This run uses the IHP SG13G2 PDK with a modified .lib file. The gates' delay, capacitance and power values were changed, so the results differ from those of the original IHP SG13G2. The other PDK files (.lef, .gds, wire RC) are unchanged.

## config.mk

```make
export PLATFORM = ihp-sg13g2
export DESIGN_NAME = regfile_wb_arbiter
export DESIGN_NICKNAME = d
export VERILOG_FILES = /design/src/rtl/regfile_wb_arbiter.sv
export SDC_FILE = /design/constraint.sdc
export NUM_CORES = 1
export LEC_CHECK = 0
export BUFFER_PORTS_ARGS = -buffer_cell sg13g2_buf_2
export CORE_MARGIN = 20
export CORE_UTILIZATION = 58
export CTS_CLUSTER_DIAMETER = 80
export CTS_CLUSTER_SIZE = 6
export DETAILED_ROUTE_END_ITERATION = 10
export LIB_FILES = /design/modified/sg13g2_stdcell_typ_1p20V_25C.lib
export PLACE_DENSITY_LB_ADDON = 0.08
export SLEW_MARGIN = 10
export SYNTH_ARGS = -nofsm -noshare
export SYNTH_HDL_FRONTEND = slang
export SYNTH_SLANG_ARGS = --single-unit
```

## constraint.sdc

```tcl
create_clock -name CLK -period 2.35 [get_ports CLK]
set_clock_uncertainty 0.1 [all_clocks]
set_input_delay 0.235 -clock CLK [delete_from_list [all_inputs] [get_ports CLK]]
set_output_delay 0.235 -clock CLK [all_outputs]
set_load 0.005 [all_outputs]
```

## src/rtl/regfile_wb_arbiter.sv

```systemverilog
// Two-port writeback arbiter for a single register-file write port.
// Each port feeds a one-entry buffer; buffers drain oldest-first, ties round-robin.
module regfile_wb_arbiter #(
    parameter int WORD_W = 32,
    parameter int REG_AW = 5
) (
    input  logic                   CLK,
    input  logic                   nRST,
    input  logic                   a_valid,
    output logic                   a_ready,
    input  logic [REG_AW-1:0]      a_wsel,
    input  logic [WORD_W-1:0]      a_wdat,
    input  logic                   b_valid,
    output logic                   b_ready,
    input  logic [REG_AW-1:0]      b_wsel,
    input  logic [WORD_W-1:0]      b_wdat,
    output logic                   WEN,
    output logic [REG_AW-1:0]      wsel,
    output logic [WORD_W-1:0]      wdat,
    output logic [2**REG_AW-1:0]   pend_mask,
    output logic                   busy
);

    typedef enum logic [1:0] {AGE_EQ, AGE_A_OLD, AGE_B_OLD} age_t;
    typedef enum logic {PORT_A, PORT_B} port_t;

    logic              bufa_valid, bufb_valid;
    logic [REG_AW-1:0] bufa_wsel, bufb_wsel;
    logic [WORD_W-1:0] bufa_wdat, bufb_wdat;
    age_t              age_q, age_d;
    port_t             last_grant_q, last_grant_d;
    logic              acc_a, acc_b, tie, grant_a, grant_b;

    // Handshake: x_ready depends only on buffer state; a transfer happens on a
    // rising edge with x_valid && x_ready, and a stalled requester holds its
    // valid/wsel/wdat until that edge. Writes to register 0 are accepted and dropped.
    assign a_ready = !bufa_valid;
    assign b_ready = !bufb_valid;

    always_comb begin
        acc_a        = a_valid && a_ready && (a_wsel != '0);
        acc_b        = b_valid && b_ready && (b_wsel != '0);
        tie          = bufa_valid && bufb_valid && (age_q == AGE_EQ);
        grant_a      = bufa_valid && (!bufb_valid || (age_q == AGE_A_OLD) ||
                                      (tie && (last_grant_q == PORT_B)));
        grant_b      = bufb_valid && !grant_a;
        last_grant_d = last_grant_q;
        if (tie)
            last_grant_d = grant_a ? PORT_A : PORT_B;
        // A buffer that survives the edge is older than one filled at that edge.
        age_d = AGE_EQ;
        if (bufa_valid && !grant_a && acc_b)
            age_d = AGE_A_OLD;
        else if (bufb_valid && !grant_b && acc_a)
            age_d = AGE_B_OLD;
    end

    always_ff @(posedge CLK or negedge nRST) begin
        if (!nRST) begin
            bufa_valid   <= 1'b0;
            bufa_wsel    <= '0;
            bufa_wdat    <= '0;
            bufb_valid   <= 1'b0;
            bufb_wsel    <= '0;
            bufb_wdat    <= '0;
            age_q        <= AGE_EQ;
            last_grant_q <= PORT_B;
        end else begin
            age_q        <= age_d;
            last_grant_q <= last_grant_d;
            if (acc_a) begin
                bufa_valid <= 1'b1;
                bufa_wsel  <= a_wsel;
                bufa_wdat  <= a_wdat;
            end else if (grant_a) begin
                bufa_valid <= 1'b0;
            end
            if (acc_b) begin
                bufb_valid <= 1'b1;
                bufb_wsel  <= b_wsel;
                bufb_wdat  <= b_wdat;
            end else if (grant_b) begin
                bufb_valid <= 1'b0;
            end
        end
    end

    always_ff @(posedge CLK or negedge nRST) begin
        if (!nRST) begin
            WEN  <= 1'b0;
            wsel <= '0;
            wdat <= '0;
        end else begin
            WEN <= grant_a || grant_b;
            if (grant_a) begin
                wsel <= bufa_wsel;
                wdat <= bufa_wdat;
            end else if (grant_b) begin
                wsel <= bufb_wsel;
                wdat <= bufb_wdat;
            end
        end
    end

    always_comb begin
        pend_mask = '0;
        if (bufa_valid)
            pend_mask[bufa_wsel] = 1'b1;
        if (bufb_valid)
            pend_mask[bufb_wsel] = 1'b1;
        if (WEN)
            pend_mask[wsel] = 1'b1;
    end

    assign busy = bufa_valid || bufb_valid || WEN;

endmodule

```

## ihp-sg13g2_excerpts/config.mk

```make
# From ihp-sg13g2/config.mk (excerpt)
# A value set with ?= is a default, which the design's own settings replace.
export DONT_USE_CELLS += \
sg13g2_lgcp_1 \
sg13g2_sighold \
sg13g2_slgcp_1 \
sg13g2_dfrbp_2
export MIN_ROUTING_LAYER    ?= Metal2
export MAX_ROUTING_LAYER    ?= Metal5
```

## ihp-sg13g2_excerpts/tech.lef

```lef
# From ihp-sg13g2/lef/sg13g2_tech.lef (excerpt)
LAYER Metal1
  TYPE ROUTING ;
  DIRECTION HORIZONTAL ;
  PITCH 0.42 ;
  WIDTH 0.16 ;
END Metal1
LAYER Metal2
  TYPE ROUTING ;
  DIRECTION VERTICAL ;
  PITCH 0.48 ;
  WIDTH 0.20 ;
END Metal2
LAYER Metal3
  TYPE ROUTING ;
  DIRECTION HORIZONTAL ;
  PITCH 0.42 ;
  WIDTH 0.20 ;
END Metal3
LAYER Metal4
  TYPE ROUTING ;
  DIRECTION VERTICAL ;
  PITCH 0.48 ;
  WIDTH 0.20 ;
END Metal4
LAYER Metal5
  TYPE ROUTING ;
  DIRECTION HORIZONTAL ;
  PITCH 0.42 ;
  WIDTH 0.20 ;
END Metal5
# From ihp-sg13g2/lef/sg13g2_stdcell.lef (excerpt)
SITE CoreSite
  CLASS CORE ;
  SIZE 0.48 BY 3.78 ;
END CoreSite
```

## ihp-sg13g2_excerpts/setRC.tcl

```tcl
# From ihp-sg13g2/setRC.tcl (excerpt)
# Resistance in kohm and capacitance in pF, per um of wire. Final timing uses extracted values instead.
set_layer_rc -layer Metal2 -resistance 2.53519E-03 -capacitance 1.69121E-04
set_layer_rc -layer Metal3 -resistance 1.54329E-03 -capacitance 1.82832E-04
set_layer_rc -layer Metal4 -resistance 6.31424E-04 -capacitance 1.66454E-04
set_layer_rc -layer Metal5 -resistance 6.84051E-04 -capacitance 8.57431E-05
set_wire_rc -signal -resistance 2.07259E-03 -capacitance 1.73072E-04
set_wire_rc -clock -resistance 2.48603E-03 -capacitance 1.44812E-04
```

## ihp-sg13g2_excerpts/modified/cells.lib

```liberty
/* modified .lib: these are not the original PDK's values */
/* An excerpt, not the whole library; the values are the modified ones that the flow read. Cells:
   for some kinds of gate, the type with the most instances after synthesis. Some cells of the worst
   setup path after layout are included. Some of that path's arcs have their delay table, with only
   the index points near the path's slews and loads. Of an arc's conditions, only those that set its
   delay on the path are kept. Further tables are examples, with their first few index points only.
   Other cells, attributes and tables are omitted. */
/* /design/modified/sg13g2_stdcell_typ_1p20V_25C.lib (modified) */
library (sg13g2_stdcell_typ_1p20V_25C) {
  delay_model : table_lookup;
  capacitive_load_unit (1,pf);
  leakage_power_unit : "1pW";
  time_unit : "1ns";
  voltage_unit : "1V";
  input_threshold_pct_fall : 50;
  input_threshold_pct_rise : 50;
  nom_voltage : 1.2;
  output_threshold_pct_fall : 50;
  output_threshold_pct_rise : 50;
  slew_lower_threshold_pct_fall : 20;
  slew_lower_threshold_pct_rise : 20;
  slew_upper_threshold_pct_fall : 80;
  slew_upper_threshold_pct_rise : 80;
  power_lut_template (POWER_7x7ds1) {
    variable_1 : input_transition_time;
    variable_2 : total_output_net_capacitance;
  }
  lu_table_template (TIMING_DELAY_7x7ds1) {
    variable_1 : input_net_transition;
    variable_2 : total_output_net_capacitance;
  }
  power_lut_template (passive_POWER_7x1ds1) {
    variable_1 : input_transition_time;
  }
  cell (sg13g2_a22oi_1) {
    area : 10.8486;
    cell_leakage_power : 76.3758;
    pin (Y) {
      direction : "output";
      function : "!((A1*A2)+(B1*B2))";
      max_capacitance : 0.3;
      timing () {
        related_pin : "A1";
        timing_sense : negative_unate;
        timing_type : combinational;
        when : "(A2 * B1)";
        cell_fall (TIMING_DELAY_7x7ds1) {
          index_1 ("0.174, 0.3294, 0.6408");
          index_2 ("0.001, 0.0234");
          values ( \
            "0.0762087, 0.173104", \
            "0.0988796, 0.220265", \
            "0.130553, 0.291008" \
          );
        }
      }
      internal_power () {
        related_pin : "B2";
        rise_power (POWER_7x7ds1) {
          index_1 ("0.0186, 0.0966");
          index_2 ("0.001, 0.0234, 0.039");
          values ( \
            "0.00318318, 0.00348376, 0.00346925", \
            "0.00285743, 0.00320561, 0.00327993" \
          );
        }
      }
    }
    pin (A1) {
      direction : "input";
      capacitance : 0.0036933;
    }
    pin (A2) {
      direction : "input";
      capacitance : 0.00368387;
    }
    pin (B1) {
      direction : "input";
      capacitance : 0.00361507;
    }
    pin (B2) {
      direction : "input";
      capacitance : 0.00358831;
    }
  }
  cell (sg13g2_and2_1) {
    area : 9.072;
    cell_leakage_power : 92.1987;
    pin (X) {
      direction : "output";
      function : "(A*B)";
      max_capacitance : 0.3;
      timing () {
        related_pin : "A";
        timing_sense : positive_unate;
        timing_type : combinational;
        cell_rise (TIMING_DELAY_7x7ds1) {
          index_1 ("0.0186, 0.0966, 0.174");
          index_2 ("0.001, 0.0234, 0.039");
          values ( \
            "0.0649715, 0.13238, 0.175209", \
            "0.0965175, 0.16488, 0.207635", \
            "0.117219, 0.186391, 0.229367" \
          );
        }
      }
    }
    pin (A) {
      direction : "input";
      capacitance : 0.00363586;
    }
    pin (B) {
      direction : "input";
      capacitance : 0.00362665;
    }
  }
  cell (sg13g2_buf_2) {
    area : 9.072;
    cell_leakage_power : 132.528;
    pin (X) {
      direction : "output";
      function : "A";
      max_capacitance : 0.6;
      timing () {
        related_pin : "A";
        timing_sense : positive_unate;
        timing_type : combinational;
        cell_rise (TIMING_DELAY_7x7ds1) {
          index_1 ("0.0186, 0.0966, 0.174");
          index_2 ("0.001, 0.0468, 0.078");
          values ( \
            "0.0297162, 0.0668871, 0.0900825", \
            "0.0495595, 0.0873032, 0.110473", \
            "0.0623985, 0.100927, 0.124133" \
          );
        }
      }
    }
    pin (A) {
      direction : "input";
      capacitance : 0.00311692;
    }
  }
  cell (sg13g2_dfrbpq_1) {
    area : 48.9888;
    cell_leakage_power : 204.206;
    pin (Q) {
      direction : "output";
      function : "IQ";
      max_capacitance : 0.3;
      timing () {
        related_pin : "CLK";
        timing_sense : non_unate;
        timing_type : rising_edge;
        cell_rise (TIMING_DELAY_7x7ds1) {
          index_1 ("0.0186, 0.0966, 0.174");
          index_2 ("0.0234, 0.039, 0.0648");
          values ( \
            "0.194969, 0.233087, 0.296333", \
            "0.228538, 0.266758, 0.329688", \
            "0.25102, 0.28923, 0.352151" \
          );
        }
      }
    }
    pin (CLK) {
      direction : "input";
      capacitance : 0.00423761;
      internal_power () {
        rise_power (passive_POWER_7x1ds1) {
          index_1 ("0.0186, 0.0966");
          values ( \
            "0.0152446, 0.0147115" \
          );
        }
      }
    }
    pin (D) {
      direction : "input";
      capacitance : 0.00217202;
    }
    pin (RESET_B) {
      direction : "input";
      capacitance : 0.00778259;
    }
    ff (IQ,IQN) {
      clear : "RESET_B'";
      clocked_on : "CLK";
      next_state : "D";
    }
  }
  cell (sg13g2_inv_1) {
    area : 5.4432;
    cell_leakage_power : 28.3514;
    pin (Y) {
      direction : "output";
      function : "!(A)";
      max_capacitance : 0.3;
      timing () {
        related_pin : "A";
        timing_sense : negative_unate;
        timing_type : combinational;
        cell_rise (TIMING_DELAY_7x7ds1) {
          index_1 ("0.0186, 0.0966, 0.174");
          index_2 ("0.001, 0.0234");
          values ( \
            "0.0189195, 0.0781051", \
            "0.0366467, 0.117189", \
            "0.0455026, 0.148148" \
          );
        }
      }
    }
    pin (A) {
      direction : "input";
      capacitance : 0.00375636;
    }
  }
  cell (sg13g2_mux2_1) {
    area : 18.144;
    cell_leakage_power : 125.633;
    pin (X) {
      direction : "output";
      function : "(!S*A0)+(S*A1)";
      max_capacitance : 0.3;
      timing () {
        related_pin : "A0";
        timing_sense : positive_unate;
        timing_type : combinational;
        cell_rise (TIMING_DELAY_7x7ds1) {
          index_1 ("0.0186, 0.0966");
          index_2 ("0.001, 0.0234, 0.039");
          values ( \
            "0.0575442, 0.108982, 0.141314", \
            "0.0834113, 0.135091, 0.167494" \
          );
        }
      }
      internal_power () {
        related_pin : "S";
        rise_power (POWER_7x7ds1) {
          index_1 ("0.0186, 0.0966");
          index_2 ("0.001, 0.0234, 0.039");
          values ( \
            "0.0127075, 0.0132403, 0.0132788", \
            "0.0125796, 0.0130854, 0.0131672" \
          );
        }
      }
    }
    pin (A0) {
      direction : "input";
      capacitance : 0.00414302;
    }
    pin (A1) {
      direction : "input";
      capacitance : 0.00429807;
    }
    pin (S) {
      direction : "input";
      capacitance : 0.00752496;
    }
  }
  cell (sg13g2_nand2_1) {
    area : 7.2576;
    cell_leakage_power : 46.31;
    pin (Y) {
      direction : "output";
      function : "!(A*B)";
      max_capacitance : 0.3;
    }
    pin (A) {
      direction : "input";
      capacitance : 0.00386715;
    }
    pin (B) {
      direction : "input";
      capacitance : 0.00399068;
    }
  }
  cell (sg13g2_nand2b_1) {
    area : 9.072;
    pin (Y) {
      direction : "output";
      function : "!(!A_N*B)";
      max_capacitance : 0.3;
      timing () {
        related_pin : "B";
        timing_sense : negative_unate;
        timing_type : combinational;
        cell_fall (TIMING_DELAY_7x7ds1) {
          index_1 ("0.174, 0.3294");
          index_2 ("0.0234, 0.039");
          values ( \
            "0.113334, 0.152159", \
            "0.142369, 0.185952" \
          );
        }
      }
    }
    pin (A_N) {
      direction : "input";
      capacitance : 0.00300452;
    }
    pin (B) {
      direction : "input";
      capacitance : 0.004054;
    }
  }
  cell (sg13g2_nor2_2) {
    area : 10.8864;
    pin (Y) {
      direction : "output";
      function : "!(A+B)";
      max_capacitance : 0.3;
      timing () {
        related_pin : "B";
        timing_sense : negative_unate;
        timing_type : combinational;
        cell_rise (TIMING_DELAY_7x7ds1) {
          index_1 ("0.0966, 0.174, 0.3294");
          index_2 ("0.039, 0.0648, 0.108");
          values ( \
            "0.133144, 0.188874, 0.281505", \
            "0.157194, 0.214459, 0.30737", \
            "0.197348, 0.262161, 0.359953" \
          );
        }
      }
    }
    pin (A) {
      direction : "input";
      capacitance : 0.00737022;
    }
    pin (B) {
      direction : "input";
      capacitance : 0.00711749;
    }
  }
  cell (sg13g2_nor3_1) {
    area : 9.072;
    cell_leakage_power : 46.5912;
    pin (Y) {
      direction : "output";
      function : "!(A+B+C)";
      max_capacitance : 0.3;
    }
    pin (A) {
      direction : "input";
      capacitance : 0.00382394;
    }
    pin (B) {
      direction : "input";
      capacitance : 0.00383827;
    }
    pin (C) {
      direction : "input";
      capacitance : 0.00368143;
    }
  }
  cell (sg13g2_o21ai_1) {
    area : 9.072;
    cell_leakage_power : 94.98;
    pin (Y) {
      direction : "output";
      function : "!((A1+A2)*B1)";
      max_capacitance : 0.3;
      timing () {
        related_pin : "B1";
        timing_sense : negative_unate;
        timing_type : combinational;
        when : "(!A1 * A2)";
        cell_rise (TIMING_DELAY_7x7ds1) {
          index_1 ("0.0186, 0.0966");
          index_2 ("0.001, 0.0234");
          values ( \
            "0.0199206, 0.0789359", \
            "0.0379939, 0.111915" \
          );
        }
      }
    }
    pin (A1) {
      direction : "input";
      capacitance : 0.00488875;
    }
    pin (A2) {
      direction : "input";
      capacitance : 0.00484387;
    }
    pin (B1) {
      direction : "input";
      capacitance : 0.00465396;
    }
  }
  cell (sg13g2_or4_1) {
    area : 14.5152;
    cell_leakage_power : 83.153;
    pin (X) {
      direction : "output";
      function : "(A+B+C+D)";
      max_capacitance : 0.3;
      timing () {
        related_pin : "A";
        timing_sense : positive_unate;
        timing_type : combinational;
        cell_rise (TIMING_DELAY_7x7ds1) {
          index_1 ("0.0186, 0.0966, 0.174");
          index_2 ("0.001, 0.0234, 0.039");
          values ( \
            "0.0641725, 0.130331, 0.172307", \
            "0.105098, 0.171112, 0.213102", \
            "0.133379, 0.200566, 0.242403" \
          );
        }
      }
    }
    pin (A) {
      direction : "input";
      capacitance : 0.00357123;
    }
    pin (B) {
      direction : "input";
      capacitance : 0.00344607;
    }
    pin (C) {
      direction : "input";
      capacitance : 0.00340086;
    }
    pin (D) {
      direction : "input";
      capacitance : 0.00328756;
    }
  }
  cell (sg13g2_xnor2_1) {
    area : 14.5152;
    cell_leakage_power : 148.023;
    pin (Y) {
      direction : "output";
      function : "!(A^B)";
      max_capacitance : 0.3;
      timing () {
        related_pin : "A";
        timing_sense : non_unate;
        timing_type : combinational;
        cell_rise (TIMING_DELAY_7x7ds1) {
          index_1 ("0.0186, 0.0966");
          index_2 ("0.001, 0.0234, 0.039");
          values ( \
            "0.0484125, 0.165909, 0.245949", \
            "0.0729246, 0.194539, 0.274902" \
          );
        }
      }
    }
    pin (A) {
      direction : "input";
      capacitance : 0.0084889;
    }
    pin (B) {
      direction : "input";
      capacitance : 0.00768335;
    }
  }
}
```

# results with the modified .lib
Word-level counts from Yosys, hierarchy flattened
Index checks and enable logic that the tools add are counted.
{"block": "word_totals", "register_bits": 117, "input_bits": 78, "wordCells": 71, "out_inout_bits": 73}
{"block": "op_classes", "eq_ne": 1, "bitwise": 2, "n_mux": 20, "n_lt_le_gt_ge": 6, "n_reduce_logical": 31}
{"cell": "$mux W32", "count": 5}
{"cell": "$or A32 B32 Y32", "count": 2}
{"cell": "$lt A5 B6 Y1 const B", "count": 3}
{"cell": "$logic_and A1 B1 Y1", "count": 16}
{"cell": "$demux W1 S5", "count": 3}
{"cell": "$ge A5 B1 Y1 const B", "count": 3}
{"cell": "$mux W5", "count": 2}
{"cell": "$reduce_bool A5 Y1", "count": 2}
{"cell": "$mux W1", "count": 8}
{"cell": "$reduce_bool A2 Y1", "count": 3}
{"cell": "$logic_or A1 B1 Y1", "count": 5}
{"cell": "$logic_not A1 Y1", "count": 4}
{"cell": "$mux W2", "count": 2}
{"cell": "$eq A2 B1 Y1 const B", "count": 1}
{"cell": "$logic_not A2 Y1", "count": 1}

Depth between registers and ports, before layout
{"block": "depth", "ltp_word": 12, "ltp_mapped": 7, "ltp_nobuf": 4}

Least setup slack after synthesis
No wires, ideal clock.
{"block": "synth_timing", "path_kind": "input-to-reg", "startpoint": "in a_wsel[2]", "endpoint": "reg bufa_wdat[10]", "required_time_ns": 2.145, "n_path_buf": 2, "setup_time_ns": 0.105, "t_arrival_ns": 0.757, "slack_ns": 1.388, "stages": 5, "cell_sequence": "or4_1 -> o21ai_1 -> buf_8 -> buf_16 -> mux2_1"}
{"block": "synth_via", "elab_chain_cells": 2}
{"item": "start, declared", "line_no": "11", "text": "input logic [REG_AW-1:0] a_wsel,"}
{"item": "$reduce_bool A5 Y1", "line_no": "41", "text": "acc_a = a_valid && a_ready && (a_wsel != '0);"}
{"item": "$logic_and A1 B1 Y1", "line_no": "41"}
{"item": "end signal, assigned", "line_no": "74", "text": "bufa_wdat <= a_wdat;"}
{"item": "end, declared", "line_no": "29", "text": "logic [WORD_W-1:0] bufa_wdat, bufb_wdat;"}
Every way passes these cells.
A chain may end at the register's enable or synchronous reset.

Worst setup path after layout
{"block": "layout_timing", "startpoint": "reg bufa_valid", "endpoint": "out pend_mask[28]"}
{"block": "layout_via", "elab_chain_cells": 5}
{"item": "start, declared", "line_no": "27", "text": "logic bufa_valid, bufb_valid;"}
{"item": "start signal, assigned", "line_no": "60", "text": "bufa_valid <= 1'b0;"}
{"item": "start signal, assigned", "line_no": "72", "text": "bufa_valid <= 1'b1;"}
{"item": "start signal, assigned", "line_no": "76", "text": "bufa_valid <= 1'b0;"}
{"item": "$mux W32 (*)", "line_no": "107", "text": "if (bufa_valid)"}
{"item": "$or A32 B32 Y32 (no source line)"}
{"item": "$mux W32 (*)", "line_no": "109", "text": "if (bufb_valid)"}
{"item": "$or A32 B32 Y32 (no source line)"}
{"item": "$mux W32 (*)", "line_no": "111", "text": "if (WEN)"}
{"item": "end, declared", "line_no": "20", "text": "output logic [2**REG_AW-1:0] pend_mask,"}
Every way passes the cells marked *; elsewhere a longest branch is shown, timed or not.

Cells and area after synthesis, for the excerpt's cell types
{"cell": "dfrbpq_1", "count": 115, "total_area_um2": 5633.7}
{"cell": "a22oi_1", "count": 78, "total_area_um2": 846.2}
{"cell": "mux2_1", "count": 61, "total_area_um2": 1106.8}
{"cell": "inv_1", "count": 59, "total_area_um2": 321.1}
{"cell": "o21ai_1", "count": 55, "total_area_um2": 499.0}
{"cell": "nand2_1", "count": 52, "total_area_um2": 377.4}
{"cell": "buf_2", "count": 18, "total_area_um2": 163.3}
{"cell": "nor3_1", "count": 12, "total_area_um2": 108.9}
{"cell": "and2_1", "count": 6, "total_area_um2": 54.4}
{"cell": "nand2b_1", "count": 4, "total_area_um2": 36.3}
{"cell": "or4_1", "count": 2, "total_area_um2": 29.0}
{"cell": "nor2_2", "count": 2, "total_area_um2": 21.8}
{"cell": "xnor2_1", "count": 1, "total_area_um2": 14.5}
{"cell": "types not in the excerpt (12)", "count": 50, "total_area_um2": 733.0}
{"cell": "total", "count": 515, "total_area_um2": 9945.4}

Cell delays on the worst setup path of the routed design
Extracted parasitics: loads include the wires, and delays are computed at the effective capacitance, not at the whole load.
{"block": "layout_path_start", "path_kind": "reg-to-output", "launch_clk_at_ns": 0.2170}
{"cell": "dfrbpq_1", "pins": "CLK->Q", "edge_in_out": "rise->rise", "wire_delay_in_ns": 0.0000, "input_transition_ns": 0.0213, "fanout": 8, "load_pF": 0.0514, "arc_delay_ns": 0.2643, "t_out_ns": 0.4813}
{"cell": "nand2b_1", "pins": "B->Y", "edge_in_out": "rise->fall", "wire_delay_in_ns": 0.0006, "input_transition_ns": 0.1871, "fanout": 4, "load_pF": 0.0309, "arc_delay_ns": 0.1344, "t_out_ns": 0.6164}
{"cell": "nor2_2", "pins": "B->Y", "edge_in_out": "fall->rise", "wire_delay_in_ns": 0.0002, "input_transition_ns": 0.1124, "fanout": 8, "load_pF": 0.0588, "arc_delay_ns": 0.1800, "t_out_ns": 0.7966}
{"cell": "a22oi_1", "pins": "A1->Y", "edge_in_out": "rise->fall", "wire_delay_in_ns": 0.0007, "input_transition_ns": 0.1898, "fanout": 1, "load_pF": 0.0060, "arc_delay_ns": 0.1008, "t_out_ns": 0.8981}
{"cell": "o21ai_1", "pins": "B1->Y", "edge_in_out": "fall->rise", "wire_delay_in_ns": 0.0001, "input_transition_ns": 0.0841, "fanout": 1, "load_pF": 0.0090, "arc_delay_ns": 0.0606, "t_out_ns": 0.9588}
{"cell": "buf_2", "pins": "A->X", "edge_in_out": "rise->rise", "wire_delay_in_ns": 0.0002, "input_transition_ns": 0.0973, "fanout": 1, "load_pF": 0.0127, "arc_delay_ns": 0.0593, "t_out_ns": 1.0182}
{"block": "layout_capture", "t_arrival_ns": 1.0184, "required_time_ns": 2.0150, "slack_ns": 0.9966}

# results with the modified .lib
==> impl_metrics.tcl <==
set metrics [dict create \
    status "complete, but fails checks" \
    violations "fanout limit" \
    grt_start_max_net_pins 17 \
    cts_sinks 115 \
    required_ps 2020 \
    port_buffers 150 \
    tapCellCount 0 \
    grt_setup_unrepaired "false" \
    path_max_fanout 8 \
    min_delay_path_depth 2 \
    crit_cells 5 \
    dr.pass1.iters 4 \
    cp_cell_sequence "nand2b_1 > nor2_2 > a22oi_1 > o21ai_1 > buf_2" \
    fin_crit_ps 1350 \
    ys_warn_count 1 \
    min_to "bufa_wdat[13]" \
    cts_setup_buffers 0 \
    critical_path.max_stage_delay_ps 260 \
    final-hold-violation-count 0 \
    fillers 708 \
    die_w_um 171 \
    worst-path-buf-inv 1 \
    rows 33 \
    synth_seq_cells 115 \
    vias 4588 \
    area_delta_synth_final_pct 21.9 \
    ir_worst_vdd_uv 10900 \
    drt_iter0_drc 294 \
    n_antenna_cell 0 \
    min_from "a_wdat[13]" \
    ff2ff_setup_slack_ps 1040 \
    min_period_over_period_pct 57.6 \
    clkSlewWorstSetupHoldPaths_ps 20 \
    ant_nets 0 \
    die_area_um2 29200 \
    setup_slack_ps 997 \
    avgSynthCellArea_um2 19.3 \
    drv_fanout 1 \
    crit_path_top_delay_cell "dfrbpq_1" \
    reg2regPathDepth 6 \
    report.final.slew_viol_count 0 \
    grt_usage_pct 9.91 \
    start_util_pct 61.1 \
    place_ws_ps 928 \
    p_leak_nw 178 \
    cts_inserted_buffers 49 \
    vias_per_cell 6.24 \
    cts_max_level 5 \
    synthCells 515 \
    start_kind "flip-flop" \
    regToRegEndpoint "wdat[18]" \
    slew-limit-headroom_pct 83.6 \
    drive_gt1_share_pct 30.3 \
    ctsHoldBuffers 0 \
    drc 0 \
    hpwl_um 16800 \
    grt_pass1_vias 4800 \
    antenna_found_initial 0 \
    worstHoldPathType "in2reg" \
    cp-end-kind "primary output" \
    routed_wl_um 21600 \
    cap_viol_max_count 0 \
    r2r_start "bufa_valid" \
    die_h_um 171 \
    ios 151 \
    tightest_slew_ps 410 \
    syn_area_um2 9950 \
    gp_congestion 0.532 \
    route.detailed.wl_per_inst_um 29.4 \
    fmax_ghz 0.739 \
    cts_root_buf "buf_4" \
    yosysSeqAreaShare_pct 56.6 \
    syn-num-nets 593 \
    worstPathArrival_ps 1020 \
    cts_tree "done" \
    nNetsFinal 802 \
    p_per_area_nw_per_um2 759 \
    grt_pass1_wl_um 32700 \
    grt_overflow_total 0 \
    synth.distinct_cells 25 \
    clk_latency_ps 220 \
    finalPower_mw 9.20 \
    cts_buffer_depth 3 \
    crit_family "simple AND/OR/NAND/NOR gates" \
    final-setup-viol-count 0 \
    path_class "reg2out" \
    fin_setup_tns_ps 0 \
    core_um2 16300 \
    ctsResizeCount 0 \
]
==> placed cells by master (no fill, tap or decap), drive strengths merged <==
| master | Yosys | routed |
|---|---|---|
| dfrbpq | 115 | 115 |
| a21oi | 2 | 2 |
| and3 | 4 | 4 |
| mux2 | 64 | 64 |
| nand2b | 4 | 4 |
| nand3 | 4 | 4 |
| a22oi | 78 | 78 |
| o21ai | 55 | 55 |
| buf | 37 | 257 |
| nor4 | 2 | 2 |
| and2 | 6 | 6 |
| or4 | 2 | 2 |
| inv | 59 | 59 |
| nor2b | 5 | 5 |
| nor3 | 14 | 14 |
| nor2 | 11 | 11 |
| nand2 | 52 | 52 |
| xnor2 | 1 | 1 |
==> flip-flops by register name (all words and copies together), names as in the netlist <==
name / count
wdat: 32
bufa_wsel: 5
bufb_wsel: 5
bufa_valid: 1
bufb_wdat: 32
bufb_valid: 1
bufa_wdat: 32
last_grant_q: 1
WEN: 1
wsel: 5
==> worst max-delay path by stage <==
stage | start | end
global route | bufb_valid | pend_mask[30]
detailed placement | a_wsel[2] | bufa_wdat[0]
CTS | bufb_valid | pend_mask[22]
floorplan | a_wsel[2] | bufa_wdat[10]
finish | bufa_valid | pend_mask[28]
global placement | a_wsel[2] | bufa_wdat[0]
==> cells by family (layout without fill, tap and decap cells) <==
group	count (synthesis)	in the layout	synth area share, %
compound gates	135	135	13.7
flops	115	115	56.6
simple gates	104	104	8.88
buf+inv	96	316	8.88
mux	64	64	11.7
xor+xnor	1	1	0.146
==> power by group <==
part	internal, mW	switching (mW)
Clock	1.40	0.748
Sequential	4.93	0.394
Combinational	0.822	0.901
==> through the flow <==
| step | cells | instance area (um^2) | util (%) | hold WS [ps] |
|---|---|---|---|---|
| after floorplan | 515 | 9950 | - | 152 |
| after global routing | 735 | 12100 | 74.4 | 26.0 |
| after detailed placement | 673 | 11100 | 68.0 | 161 |
| after global placement | 673 | 11100 | 68.0 | 156 |
| final | 735 | 12100 | 74.4 | 47.5 |
| after CTS | 735 | 12100 | 74.4 | 39.0 |
==> synth_stat cells <==
cell      instances  area (um^2)
mux2_2            3         59.9
inv_1            59          321
and3_1            4         50.8
nor3_2            2         32.7
xnor2_1           1         14.5
buf_8             2         47.2
and2_1            6         54.4
a22oi_1          78          846
buf_16            6          272
nor2b_1           4         36.3
a21oi_1           2         18.1
nand2_1          52          377
buf_1            11         79.8
o21ai_1          55          499
nor2_2            2         21.8
nor4_1            2         21.8
mux2_1           61         1110
or4_1             2         29.0
buf_2            18          163
nor2_1            9         65.3
nor2b_2           1         12.7
nor3_1           12          109
nand3_1           4         36.3
nand2b_1          4         36.3
dfrbpq_1        115         5630
==> metal layers <==
metal | GRT usage [%] | vias to the layer above | wire length (um)
Metal1 | - | 2326 | -
Metal2 | 24.7 | 2096 | 11100
Metal4 | 0.189 | 6 | 858
Metal3 | 15.8 | 160 | 9670
Metal5 | 0 | - | 33
==> area by class of cell <==
cell class	instances	area (um^2)	area share (%)
sequential	115	5630	46.5
clock buffer	62	1050	8.62
multi-input combinational	304	3430	28.3
timing repair buffer	195	1690	14.0
inverter	59	321	2.65
No activity file was read; power rests on OpenSTA's default activity.
